==> src/rtl/opb_register_simulink2ppc_if.sv <==
// OPB slave-side bus bundle for the simulink->PPC software register.
// Bit 0 is the MSB on every bus vector, matching OPB numbering.
interface opb_register_simulink2ppc_if #(
    parameter int AWIDTH = 32,
    parameter int DWIDTH = 32
);
    logic [0:AWIDTH-1]   OPB_ABus;
    logic [0:DWIDTH/8-1] OPB_BE;
    logic [0:DWIDTH-1]   OPB_DBus;
    logic                OPB_RNW;
    logic                OPB_select;
    logic                OPB_seqAddr;
    logic [0:DWIDTH-1]   Sl_DBus;
    logic                Sl_errAck;
    logic                Sl_retry;
    logic                Sl_toutSup;
    logic                Sl_xferAck;

    modport master (
        output OPB_ABus, OPB_BE, OPB_DBus, OPB_RNW, OPB_select, OPB_seqAddr,
        input  Sl_DBus, Sl_errAck, Sl_retry, Sl_toutSup, Sl_xferAck
    );

    modport slave (
        input  OPB_ABus, OPB_BE, OPB_DBus, OPB_RNW, OPB_select, OPB_seqAddr,
        output Sl_DBus, Sl_errAck, Sl_retry, Sl_toutSup, Sl_xferAck
    );
endinterface

==> src/rtl/opb_register_simulink2ppc.sv <==
// Fabric->PPC OPB software register with DATA / STATUS / CTRL words.
// Define S2P_HOLD_EN to hold an unread word instead of overwriting it.
module opb_register_simulink2ppc #(
    parameter logic [31:0] C_BASEADDR   = 32'h01000600,
    parameter logic [31:0] C_HIGHADDR   = 32'h010006FF,
    parameter int          C_OPB_AWIDTH = 32,
    parameter int          C_OPB_DWIDTH = 32,
    parameter              C_FAMILY     = "virtex5"
) (
    input  logic                         OPB_Clk,
    input  logic                         OPB_Rst,
    opb_register_simulink2ppc_if.slave   opb,
    input  logic [31:0]                  user_data_in,
    input  logic                         user_data_valid,
    output logic                         user_data_taken
);
    localparam int unused_family_len = $bits(C_FAMILY);

    typedef enum logic [1:0] {IDLE, DEC, ACK, HOLD} state_t;

    state_t                    state, state_nx;
    logic [C_OPB_AWIDTH-1:0]   addr;
    logic [C_OPB_AWIDTH-1:0]   ofs_full;
    logic [C_OPB_DWIDTH-1:0]   wdata;
    logic [C_OPB_DWIDTH-1:0]   rdata;
    logic                      hit;
    logic [7:0]                ofs_q;
    logic                      rnw_q;
    logic                      xfer_ack, tout_sup, rd_data_ack, ctrl_clr;

    logic [31:0]               data_q;
    logic                      fresh_q, ovf_q;
    logic [15:0]               cnt_q;
    logic [31:0]               status;
    logic                      unused_bits;

    // Bus vectors are MSB-at-0, so a plain assignment gives bus[0] = reg[31].
    assign addr     = opb.OPB_ABus;
    assign wdata    = opb.OPB_DBus;
    assign hit      = opb.OPB_select && (addr >= C_BASEADDR) && (addr <= C_HIGHADDR);
    assign ofs_full = addr - C_BASEADDR;
    assign status   = {fresh_q, ovf_q, 14'b0, cnt_q};

    assign unused_bits = ^{opb.OPB_BE, opb.OPB_seqAddr, wdata[31:1], ofs_full[31:8]};

    always_ff @(posedge OPB_Clk) begin
        if (OPB_Rst) state <= IDLE;
        else         state <= state_nx;
    end

    always_comb begin
        state_nx = state;
        case (state)
            IDLE: if (hit) state_nx = DEC;
            // Dropping select before the ack aborts with no side effects.
            DEC:  state_nx = opb.OPB_select ? ACK : IDLE;
            ACK:  state_nx = HOLD;
            HOLD: if (!opb.OPB_select) state_nx = IDLE;
            default: state_nx = IDLE;
        endcase
    end

    always_comb begin
        xfer_ack    = (state == ACK);
        tout_sup    = (state == DEC);
        rd_data_ack = xfer_ack && rnw_q && (ofs_q == 8'h00);
        ctrl_clr    = xfer_ack && !rnw_q && (ofs_q == 8'h08) && wdata[0];
        rdata       = '0;
        if (xfer_ack && rnw_q) begin
            case (ofs_q)
                8'h00:   rdata = data_q;
                8'h04:   rdata = status;
                default: rdata = '0;
            endcase
        end
    end

    always_ff @(posedge OPB_Clk) begin
        if (OPB_Rst) begin
            ofs_q <= '0;
            rnw_q <= 1'b0;
        end else if (state == DEC) begin
            ofs_q <= ofs_full[7:0];
            rnw_q <= opb.OPB_RNW;
        end
    end

    always_ff @(posedge OPB_Clk) begin
        if (OPB_Rst) begin
            data_q  <= '0;
            fresh_q <= 1'b0;
            ovf_q   <= 1'b0;
            cnt_q   <= '0;
        end else begin
`ifdef S2P_HOLD_EN
            // An unread word is kept; late words only count and flag overflow.
            if (user_data_valid && !fresh_q) data_q <= user_data_in;
            if (user_data_valid && !fresh_q) fresh_q <= 1'b1;
            else if (rd_data_ack)            fresh_q <= 1'b0;
            if (ctrl_clr)                        ovf_q <= 1'b0;
            else if (user_data_valid && fresh_q) ovf_q <= 1'b1;
`else
            if (user_data_valid) data_q <= user_data_in;
            if (user_data_valid)  fresh_q <= 1'b1;
            else if (rd_data_ack) fresh_q <= 1'b0;
            // A word read in the same cycle it is replaced is not lost.
            if (ctrl_clr)                                        ovf_q <= 1'b0;
            else if (user_data_valid && fresh_q && !rd_data_ack) ovf_q <= 1'b1;
`endif
            if (ctrl_clr)             cnt_q <= {15'b0, user_data_valid};
            else if (user_data_valid) cnt_q <= cnt_q + 16'd1;
        end
    end

    assign opb.Sl_DBus    = rdata;
    assign opb.Sl_errAck  = 1'b0;
    assign opb.Sl_retry   = 1'b0;
    assign opb.Sl_toutSup = tout_sup;
    assign opb.Sl_xferAck = xfer_ack;
    assign user_data_taken = rd_data_ack;
endmodule

==> src/flat_wrapper.sv <==
// flat-port wrapper written by rule: the top's interface ports become plain ports
module opb_register_simulink2ppc_flat 
#(
    parameter logic [31:0] C_BASEADDR   = 32'h01000600,
    parameter logic [31:0] C_HIGHADDR   = 32'h010006FF,
    parameter int          C_OPB_AWIDTH = 32,
    parameter int          C_OPB_DWIDTH = 32,
    parameter              C_FAMILY     = "       "
)
  (OPB_Clk, OPB_Rst, user_data_in, user_data_valid, user_data_taken, opb_OPB_ABus, opb_OPB_BE, opb_OPB_DBus, opb_OPB_RNW, opb_OPB_select, opb_OPB_seqAddr, opb_Sl_DBus, opb_Sl_errAck, opb_Sl_retry, opb_Sl_toutSup, opb_Sl_xferAck);
  opb_register_simulink2ppc_if opb_i ();
  input  logic OPB_Clk;
  input  logic OPB_Rst;
  input  logic [31:0] user_data_in;
  input  logic user_data_valid;
  output logic user_data_taken;
  input wire logic [$bits(opb_i.OPB_ABus)-1:0] opb_OPB_ABus;
  input wire logic [$bits(opb_i.OPB_BE)-1:0] opb_OPB_BE;
  input wire logic [$bits(opb_i.OPB_DBus)-1:0] opb_OPB_DBus;
  input wire logic [$bits(opb_i.OPB_RNW)-1:0] opb_OPB_RNW;
  input wire logic [$bits(opb_i.OPB_select)-1:0] opb_OPB_select;
  input wire logic [$bits(opb_i.OPB_seqAddr)-1:0] opb_OPB_seqAddr;
  output wire logic [$bits(opb_i.Sl_DBus)-1:0] opb_Sl_DBus;
  output wire logic [$bits(opb_i.Sl_errAck)-1:0] opb_Sl_errAck;
  output wire logic [$bits(opb_i.Sl_retry)-1:0] opb_Sl_retry;
  output wire logic [$bits(opb_i.Sl_toutSup)-1:0] opb_Sl_toutSup;
  output wire logic [$bits(opb_i.Sl_xferAck)-1:0] opb_Sl_xferAck;
  assign opb_i.OPB_ABus = opb_OPB_ABus;
  assign opb_i.OPB_BE = opb_OPB_BE;
  assign opb_i.OPB_DBus = opb_OPB_DBus;
  assign opb_i.OPB_RNW = opb_OPB_RNW;
  assign opb_i.OPB_select = opb_OPB_select;
  assign opb_i.OPB_seqAddr = opb_OPB_seqAddr;
  assign opb_Sl_DBus = opb_i.Sl_DBus;
  assign opb_Sl_errAck = opb_i.Sl_errAck;
  assign opb_Sl_retry = opb_i.Sl_retry;
  assign opb_Sl_toutSup = opb_i.Sl_toutSup;
  assign opb_Sl_xferAck = opb_i.Sl_xferAck;
  opb_register_simulink2ppc #(.C_BASEADDR(C_BASEADDR), .C_HIGHADDR(C_HIGHADDR), .C_OPB_AWIDTH(C_OPB_AWIDTH), .C_OPB_DWIDTH(C_OPB_DWIDTH), .C_FAMILY(C_FAMILY)) u_core (.OPB_Clk(OPB_Clk), .OPB_Rst(OPB_Rst), .opb(opb_i), .user_data_in(user_data_in), .user_data_valid(user_data_valid), .user_data_taken(user_data_taken));
endmodule
==> config.mk <==
export PLATFORM = ihp-sg13g2
export DESIGN_NAME = opb_register_simulink2ppc_flat
export DESIGN_NICKNAME = d
export VERILOG_FILES = /design/src/rtl/opb_register_simulink2ppc_if.sv /design/src/rtl/opb_register_simulink2ppc.sv /design/src/flat_wrapper.sv
export SDC_FILE = /design/constraint.sdc
export NUM_CORES = 1
export LEC_CHECK = 0
export BUFFER_PORTS_ARGS = -buffer_cell sg13g2_buf_2
export CORE_ASPECT_RATIO = 0.9
export CORE_MARGIN = 18
export CORE_UTILIZATION = 54
export DETAILED_ROUTE_END_ITERATION = 6
export PLACE_DENSITY_LB_ADDON = 0.05
export REMOVE_ABC_BUFFERS = 1
export SLEW_MARGIN = 25
export SYNTH_ARGS = -nofsm -noshare
export SYNTH_HDL_FRONTEND = slang
export SYNTH_SLANG_ARGS = --single-unit
==> constraint.sdc <==
create_clock -name OPB_Clk -period 2.3 [get_ports OPB_Clk]
set_clock_uncertainty 0.2 [all_clocks]
set_input_delay 0.115 -clock OPB_Clk [delete_from_list [all_inputs] [get_ports OPB_Clk]]
set_output_delay 0.115 -clock OPB_Clk [all_outputs]
set_load 0.02 [all_outputs]
==> impl_metrics.env, run 1 <==
export IMPL_yosysUniqueCellTypes=26
export IMPL_cap_violations=0
export IMPL_firstDrtPassIters=4
export IMPL_grt_remaining_overflow=0
export IMPL_cp_arrival_ps=1740
export IMPL_cts_sinks=61
export IMPL_critPathMaxFanout=8
export IMPL_synthesis_area_um2=5739
export IMPL_drc_errors=0
export IMPL_num_vias=3318
export IMPL_cts_root_buffer="buf_4"
export IMPL_crit_top_cell="nor4_2"
export IMPL_tightest_slew_ps=380.5
export IMPL_clk_pin_slew_ps=30
export IMPL_dp_slack_ps=629.0
export IMPL_die_w_um=144.7
export IMPL_die_area_um2=19360
export IMPL_timing_hold_ws_ps=106.9
export IMPL_syn_inst=379
export IMPL_cp_start_kind="flip-flop"
export IMPL_core_um2=10210
export IMPL_final_max_slew_viol_count=0
export IMPL_fin_crit_sh=0.8930
export IMPL_synth_seq_cells=61
export IMPL_drt_iter0_drc=208
export IMPL_endpoint_kind="primary output"
export IMPL_slew_headroom=0.8482
export IMPL_hold_class="reg2reg"
export IMPL_grt_pass1_wl_um=22550
export IMPL_finalSetupTns_ps=0
export IMPL_ant_nets=0
export IMPL_slowest_delay_ps=340
export IMPL_initial_core_util=0.5623
export IMPL_crit_type="reg2out"
export IMPL_grt_pass1_vias=3483
export IMPL_avgSynthCellArea_um2=15.14
export IMPL_cts_max_level=4
export IMPL_finalNetCount=740
export IMPL_multiInputGateArea_um2=2457
export IMPL_antenna_cells=0
export IMPL_antenna_found_initial=0
export IMPL_grt_max_degree=17
export IMPL_cts_tree="done"
export IMPL_final_common_cell="buf_2"
export IMPL_cts_buffer_depth=2
export IMPL_num_rows=25
export IMPL_cts_setup_buffers=0
export IMPL_irDropWorstVdd_mv=5.857
export IMPL_drv_fanout=1
export IMPL_clock_fmax_mhz=486.9
export IMPL_crit_chain="nor4_2, nand3_1, nor4_2, buf_1, and2_1, buf_2"
export IMPL_drive_gt1_frac=0.1969
export IMPL_tapCellCount=0
export IMPL_globalRouteTotalUtil=0.1034
export IMPL_setup_ws_ps=246.2
export IMPL_setup_viol=0
export IMPL_regArea_um2=2988
export IMPL_seq_area_frac_synth=0.5207
export IMPL_die_y_um=133.8
export IMPL_period_needed_ps=2054
export IMPL_p_leak_nw=164.7
export IMPL_gp_congestion=0.6043
export IMPL_status="complete, but fails checks"
export IMPL_place_port_buffers=104
export IMPL_io_pins=143
export IMPL_violations="fanout limit"
export IMPL_viasPerCell=5.225
export IMPL_rsz0062_at_grt="no"
export IMPL_crit_required_ps=1990
export IMPL_worst_path_max_delay_cell="nor4_2"
export IMPL_wl_um=14320
export IMPL_layout_common_cells="buf_2, nand2_1, dlygate4sd3_1"
export IMPL_power_density_nw_per_um2=289.2
export IMPL_p_total_mw=2.494
export IMPL_clk_latency_ps=330
export IMPL_wl_per_cell_um=22.55
export IMPL_cts_inserted_buffers=17
export IMPL_area_growth_pct=50.30
export IMPL_dpl_hpwl_um=9856
export IMPL_hold_violations=0
export IMPL_nFillCells=378
export IMPL_yosysWarnings=1
-- cells in the mapped netlist --
cell type | instances | share of area
tielo | 1 | 0.0013
nand3_1 | 7 | 0.011
nand4_1 | 7 | 0.013
xor2_1 | 4 | 0.010
o21ai_1 | 5 | 0.0079
inv_1 | 14 | 0.013
a221oi_1 | 1 | 0.0025
nor4_2 | 3 | 0.011
or4_1 | 4 | 0.010
and4_1 | 1 | 0.0025
nor2b_1 | 1 | 0.0016
xnor2_1 | 9 | 0.023
and2_1 | 28 | 0.044
nor2b_2 | 1 | 0.0022
buf_1 | 21 | 0.027
buf_2 | 3 | 0.0047
nand2_1 | 88 | 0.11
buf_8 | 1 | 0.0041
nor4_1 | 6 | 0.011
nand2b_1 | 2 | 0.0032
nor2_1 | 41 | 0.052
nor3_1 | 4 | 0.0063
dfrbpq_1 | 61 | 0.52
mux2_1 | 1 | 0.0032
a21oi_1 | 64 | 0.10
tiehi | 1 | 0.0013
-- worst paths after layout --
| check | startpoint | to | slack (ps) | depth (start not counted) |
|---|---|---|---|---|
| max | u_core.ofs_q[1] | opb_Sl_DBus[28] | 250 | 6 |
| min reg2reg | u_core.data_q[5] | u_core.data_q[5] | 110 | 2 |
| max reg2reg | u_core.ofs_q[1] | u_core.cnt_q[10] | 710 | 5 |
| min | u_core.data_q[5] | u_core.data_q[5] | 110 | 2 |
-- registers in the layout, indices dropped and copies added (netlist names) --
register,flops
u_core.cnt_q,16
u_core.data_q,32
u_core.fresh_q,1
u_core.ofs_q,8
u_core.ovf_q,1
u_core.rnw_q,1
u_core.state,2
-- where the power goes --
part	switching (mW)	internal, mW	total (mW)
registers	0.0131	1.47	1.49
logic	0.0755	0.109	0.185
clock network	0.296	0.526	0.822
-- metal layers --
layer	up-vias	part of all wire	routed length, µm	track usage
Metal5	-	0.0015	21	0
Metal4	3	0.053	752	0.003425
Metal3	126	0.40	5730	0.1439
Metal2	1443	0.55	7812	0.2874
Metal1	1746	-	-	-
-- metrics by stage --
step	util	instances	instance area (µm²)
finish	0.8452	635	8626
global route	0.8452	635	8626
CTS	0.8452	635	8626
detailed placement	0.6996	549	7140
global placement	0.6996	549	7140
floorplan	-	415	5978
-- critical path, delay by kind of cell (launching register included) --
kind / cells / cell delay [ps]
buf+inv: 2 / 350
flops: 1 / 190
simple gates: 4 / 870
-- logic make-up after synthesis --
family | after synthesis | share of synthesized area
AND/OR/NAND/NOR | 193 | 0.2804
flip-flops | 61 | 0.5207
buffers and inverters | 39 | 0.04869
multiplexers | 1 | 0.003162
other | 2 | 0.002529
AO/OA/AOI/OAI | 70 | 0.1116
XOR/XNOR | 13 | 0.03288
-- layout make-up --
| cell class | count | area share |
|---|---|---|
| sequential | 61 | 0.3464 |
| multi-input combinational | 277 | 0.2848 |
| timing repair buffer | 200 | 0.2596 |
| tie | 63 | 0.05301 |
| clock buffer | 17 | 0.04544 |
| inverter | 14 | 0.008835 |
| clock inverter | 3 | 0.001893 |
-- timing repair --
action | CTS | global route
hold buffers | 66 | 0
hold endpoints to repair | 51 | 0
resized for setup | 0 | 0
Power figures use the tool's default switching activity.
==> run 2: changes to the inputs <==
--- a/config.mk
+++ b/config.mk
@@ -7,8 +7,9 @@
 export LEC_CHECK = 0
 export BUFFER_PORTS_ARGS = -buffer_cell sg13g2_buf_2
 export CORE_ASPECT_RATIO = 0.9
-export CORE_MARGIN = 18
+export CORE_MARGIN = 20
 export CORE_UTILIZATION = 54
+export CTS_BUF_LIST = sg13g2_buf_16
 export DETAILED_ROUTE_END_ITERATION = 6
 export PLACE_DENSITY_LB_ADDON = 0.05
 export REMOVE_ABC_BUFFERS = 1
==> run 2 against run 1 <==
The run still ends with fanout limit unresolved; register-to-register slack got worse by 70 ps; count of clock-buffer cells in the layout did not move; first-iteration DRC count rose by 24%; core utilization rose by 0.49 points; non-clock buffer count fell by 18; critical path type unchanged; via count rose by 1.1%; sequential power barely moved; clock power rose by 76%; combinational power fell by 8%; sequential share of layout area fell by 0.35 points; total power rose by 25%.
==> impl_metrics.env, run 2 (synthesis results as in run 1) <==
export IMPL_clk_pin_slew_ps=20
export IMPL_drt_iter0_drc=257
export IMPL_status="complete, but fails checks"
export IMPL_placed_area_um2=7143
export IMPL_die_y_um=137.8
export IMPL_use_metal2=0.2795
export IMPL_hold_violations=0
export IMPL_clock_fmax_mhz=526.2
export IMPL_finalNetCount=722
export IMPL_num_rows=25
export IMPL_cts_max_level=4
export IMPL_slew_headroom=0.7827
export IMPL_wl_um=15000
export IMPL_grt_max_degree=17
export IMPL_critPathMaxFanout=8
export IMPL_gp_congestion=0.6121
export IMPL_area_growth_pct=51.85
export IMPL_antenna_found_initial=0
export IMPL_drc_errors=0
export IMPL_grt_busiest_layer="Metal2"
export IMPL_cp_start_kind="flip-flop"
export IMPL_grt_pass1_vias=3373
export IMPL_tightest_slew_ps=544.9
export IMPL_antenna_cells=0
export IMPL_irDropWorstVdd_mv=5.185
export IMPL_place_port_buffers=104
export IMPL_reg_largest_list="u_core.data_q x32, u_core.cnt_q x16, u_core.ofs_q x8"
export IMPL_ant_nets=0
export IMPL_cts_root_buffer="buf_16"
export IMPL_grt_pass1_wl_um=22960
export IMPL_grt_remaining_overflow=0
export IMPL_finalSetupTns_ps=0
export IMPL_power_density_nw_per_um2=357.3
export IMPL_crit_required_ps=1990
export IMPL_num_vias=3355
export IMPL_cts_setup_buffers=0
export IMPL_setup_viol=0
export IMPL_final_max_slew_viol_count=0
export IMPL_initial_core_util=0.5598
export IMPL_period_needed_ps=1900
export IMPL_wl_per_cell_um=24.31
export IMPL_final_util=0.8501
export IMPL_globalRouteTotalUtil=0.1007
export IMPL_finalInstanceArea_um2=8715
export IMPL_regMostFlops="u_core.data_q"
export IMPL_crit_type="reg2out"
export IMPL_cts_inserted_buffers=17
export IMPL_clk_latency_ps=210
export IMPL_layout_common_cells="buf_2, nand2_1, a21oi_1"
export IMPL_violations="fanout limit"
export IMPL_die_w_um=148.7
export IMPL_p_total_mw=3.113
export IMPL_layoutNonFillerInstCount=617
export IMPL_cap_violations=0
export IMPL_ctsResizeCount=0
export IMPL_firstDrtPassIters=4
export IMPL_final_common_cell="buf_2"
export IMPL_drv_fanout=1
export IMPL_core_um2=10250
export IMPL_dpl_hpwl_um=9817
export IMPL_grtUsagemetal3=0.1387
export IMPL_io_pins=143
export IMPL_tapCellCount=0
export IMPL_cts_tree="done"
export IMPL_p_leak_nw=176.0
export IMPL_drive_gt1_frac=0.2058
export IMPL_cp_arrival_ps=1590
export IMPL_largest_register_ffs=32
export IMPL_grt_util_metal4=0.0004437
export IMPL_die_area_um2=20490
export IMPL_cts_sinks=61
export IMPL_endpoint_kind="primary output"
export IMPL_viasPerCell=5.438
export IMPL_cts_buffer_depth=2
export IMPL_rsz0062_at_grt="no"
export IMPL_fin_crit_sh=0.8263
export IMPL_hold_class="in2reg"
export IMPL_dp_cells=549
run 2: report_power, final:
group	switching, mW	internal [mW]	total (mW)
combinational	0.0758	0.0954	0.171
sequential	0.0137	1.48	1.49
clock	0.383	1.07	1.45
total	0.473	2.64	3.11
run 2: worst paths after layout:
check                                        from           endpoint  slack [ps]  depth (start not counted)
worst min-delay path              opb_OPB_DBus[0]    u_core.cnt_q[0]          70                          4
worst max-delay path              u_core.ofs_q[4]    opb_Sl_DBus[26]         400                          6
worst min register to register  u_core.data_q[19]  u_core.data_q[19]         100                          2
worst max register to register    u_core.ofs_q[4]       u_core.ovf_q         640                          5
run 2: worst max-delay path, stage by stage (launching register included):
cell and delay [ps]:
dfrbpq_1 180, nor4_2 170, nand3_1 200, nor4_2 350, buf_1 240, and2_1 130
buf_2 100
run 2: metrics by stage:
step / setup slack [ps] / hold WS (ps)
2_1_floorplan: 675.8 / -32.28
3_3_place_gp: 655.8 / 85.20
3_5_place_dp: 648.1 / 92.39
4_1_cts: 403.4 / 65.13
5_1_grt: 262.0 / 84.58
6_report: 399.6 / 74.71
run 2: timing repair:
| item | in CTS | in global routing |
|---|---|---|
| setup endpoints to repair | 0 | 0 |
| hold endpoints to repair | 44 | 0 |
| hold buffers | 48 | 0 |
run 2: metal layers:
layer / vias up / routed length [µm]
Metal1: 1710 / -
Metal2: 1520 / 8389
Metal3: 122 / 5888
Metal4: 3 / 699
Metal5: - / 22
run 2: cell type report:
class	count	area, µm²
clock buffers	17	771.1
clock inverters	3	16.33
fillers	351	1537
inverters	14	76.20
multi-input cells	277	2457
flip-flops and latches	61	2988
tie cells	63	457.2
repair buffers	182	1949
==> run 3: changes to the inputs <==
--- a/config.mk
+++ b/config.mk
@@ -8,7 +8,7 @@
 export BUFFER_PORTS_ARGS = -buffer_cell sg13g2_buf_2
 export CORE_ASPECT_RATIO = 0.9
 export CORE_MARGIN = 20
-export CORE_UTILIZATION = 54
+export CORE_UTILIZATION = 50
 export CTS_BUF_LIST = sg13g2_buf_16
 export DETAILED_ROUTE_END_ITERATION = 6
 export PLACE_DENSITY_LB_ADDON = 0.05
==> constraint.sdc (replaced) <==
create_clock -name OPB_Clk -period 1.89 [get_ports OPB_Clk]
set_clock_uncertainty 0.2 [all_clocks]
set_input_delay 0.0945 -clock OPB_Clk [delete_from_list [all_inputs] [get_ports OPB_Clk]]
set_output_delay 0.0945 -clock OPB_Clk [all_outputs]
set_load 0.02 [all_outputs]
==> run 3 against run 2 <==
The flow still finishes with violations (fanout limit); die area is 5.7% higher; core utilization is 5.8 points lower; worst hold slack worse by 42 ps; setup slack worse by 260 ps; non-clock buffer count is 4 higher; routed wire length is 9.2% lower; sequential share of layout area is 0.12 points lower; sequential power is 21% higher; first-iteration DRC count is 30% lower; final area is 0.35% higher; via count is 5.9% lower; critical endpoint is now opb_Sl_DBus[29].
==> impl_metrics.env, run 3 (synthesis results as in run 1) <==
export IMPL_status="complete, but fails checks"
export IMPL_violations="fanout limit"
export IMPL_hold_violations=0
export IMPL_power_density_nw_per_um2=432.5
export IMPL_initial_core_util=0.5199
export IMPL_wl_per_cell_um=21.92
export IMPL_r2r_setup_slack_ps=340
export IMPL_clock_fmax_mhz=571.1
export IMPL_period_needed_ps=1751
export IMPL_metal4_wirelength_um=267
export IMPL_grt_pass1_vias=3352
export IMPL_cts_buffer_depth=2
export IMPL_layoutNonFillerInstCount=621
export IMPL_crit_required_ps=1600
export IMPL_crit_type="reg2out"
export IMPL_die_w_um=152.9
export IMPL_cts_root_buffer="buf_16"
export IMPL_r2r_end="u_core.ovf_q"
export IMPL_antenna_cells=0
export IMPL_num_vias=3158
export IMPL_rsz0062_at_grt="no"
export IMPL_ant_nets=0
export IMPL_viasPerCell=5.085
export IMPL_final_common_cell="buf_2"
export IMPL_antenna_found_initial=0
export IMPL_cts_tree="done"
export IMPL_wl_um=13620
export IMPL_reg_largest_list="u_core.data_q x32, u_core.cnt_q x16, u_core.ofs_q x8"
export IMPL_drv_fanout=1
export IMPL_dp_cells=549
export IMPL_dr_wl_metal3_um=5865
export IMPL_largest_register_ffs=32
export IMPL_firstDrtPassIters=4
export IMPL_endpoint_kind="primary output"
export IMPL_regArea_um2=2988
export IMPL_cp_arrival_ps=1460
export IMPL_die_area_um2=21660
export IMPL_clk_latency_ps=210
export IMPL_nFillCells=459
export IMPL_gp_congestion=0.6110
export IMPL_grt_remaining_overflow=0
export IMPL_cp_start_kind="flip-flop"
export IMPL_holdPathStages=4
export IMPL_multiInputGateArea_um2=2457
export IMPL_cts_max_level=4
export IMPL_r2r_worst_path_cells=5
export IMPL_finalSetupTns_ps=0
export IMPL_wl_metal2_um=7482
export IMPL_grt_max_degree=17
export IMPL_ctsResizeCount=0
export IMPL_cap_violations=0
export IMPL_cts_inserted_buffers=17
export IMPL_critPathMaxFanout=8
export IMPL_placed_area_um2=7143
export IMPL_num_rows=26
export IMPL_regMostFlops="u_core.data_q"
export IMPL_tapCellCount=0
export IMPL_area_growth_pct=52.39
export IMPL_p_leak_nw=213.0
export IMPL_slew_headroom=0.8372
export IMPL_globalRouteTotalUtil=0.08787
export IMPL_drt_iter0_drc=181
export IMPL_fin_crit_sh=0.9264
export IMPL_final_max_slew_viol_count=0
export IMPL_hold_start="user_data_valid"
export IMPL_final_util=0.7922
export IMPL_finalInstanceArea_um2=8745
export IMPL_irDropWorstVdd_mv=4.505
export IMPL_core_um2=11040
export IMPL_grt_pass1_wl_um=21560
export IMPL_die_y_um=141.6
export IMPL_dpl_hpwl_um=9865
export IMPL_whs_endpoint="u_core.ovf_q"
export IMPL_finalNetCount=726
export IMPL_setup_viol=0
export IMPL_hold_class="in2reg"
export IMPL_drc_errors=0
export IMPL_tightest_slew_ps=408.2
export IMPL_layout_common_cells="buf_2, nand2_1, a21oi_1"
export IMPL_cts_sinks=61
export IMPL_drive_gt1_frac=0.2061
export IMPL_place_port_buffers=104
export IMPL_r2r_start="u_core.ofs_q[1]"
export IMPL_clk_pin_slew_ps=20
export IMPL_io_pins=143
run 3: what timing repair did:
action / 4_1_cts / 5_1_grt
hold buffers: 48 / 0
endpoints found under the setup margin: 0 / 7
setup buffers: 0 / 4
endpoints found under the hold margin: 43 / 0
run 3: metal layers:
layer | vias up | global-route usage | part of all wire
Metal5 | - | 0 | 0
Metal4 | 0 | 0.0006501 | 0.020
Metal3 | 42 | 0.1331 | 0.43
Metal2 | 1401 | 0.2312 | 0.55
Metal1 | 1715 | - | -
run 3: stage by stage:
step	total power [mW]	hold WS, ps	worst slack [ps]
global route	3.874	39.41	21.80
finish	3.782	33.21	139.1
global placement	1.957	65.28	257.2
detailed placement	1.962	74.50	252.8
floorplan	1.876	-52.78	265.8
CTS	3.801	27.08	16.00
run 3: power by group:
part	switching [mW]	internal [mW]	total, mW
registers	0.0145	1.80	1.81
clock network	0.471	1.30	1.77
logic	0.0855	0.114	0.200
total	0.571	3.21	3.78
run 3: critical path, cell delays in order (launching register included):
cell      delay, ps
dfrbpq_1        190
nor4_2          180
nand3_1         190
nor4_2          150
buf_2           150
buf_1           170
and2_1          130
buf_2           100
run 3: worst max-delay path by stage:
stage | endpoint | depth (start not counted) | startpoint | slack [ps]
after CTS | opb_Sl_DBus[29] | 6 | u_core.ofs_q[1] | 20
after global placement | opb_Sl_DBus[17] | 6 | u_core.ofs_q[1] | 260
final | opb_Sl_DBus[29] | 7 | u_core.ofs_q[1] | 140
after detailed placement | opb_Sl_DBus[29] | 6 | u_core.ofs_q[1] | 250
after floorplan | u_core.cnt_q[10] | 4 | u_core.ofs_q[2] | 270
after global routing | opb_Sl_DBus[29] | 7 | u_core.ofs_q[1] | 20
run 3: cell type report:
class / instances / share of cell area
clock buffers: 17 / 0.08817
clock inverters: 3 / 0.001867
inverters: 14 / 0.008714
multi-input cells: 277 / 0.2809
flip-flops and latches: 61 / 0.3417
tie cells: 63 / 0.05228
repair buffers: 186 / 0.2263
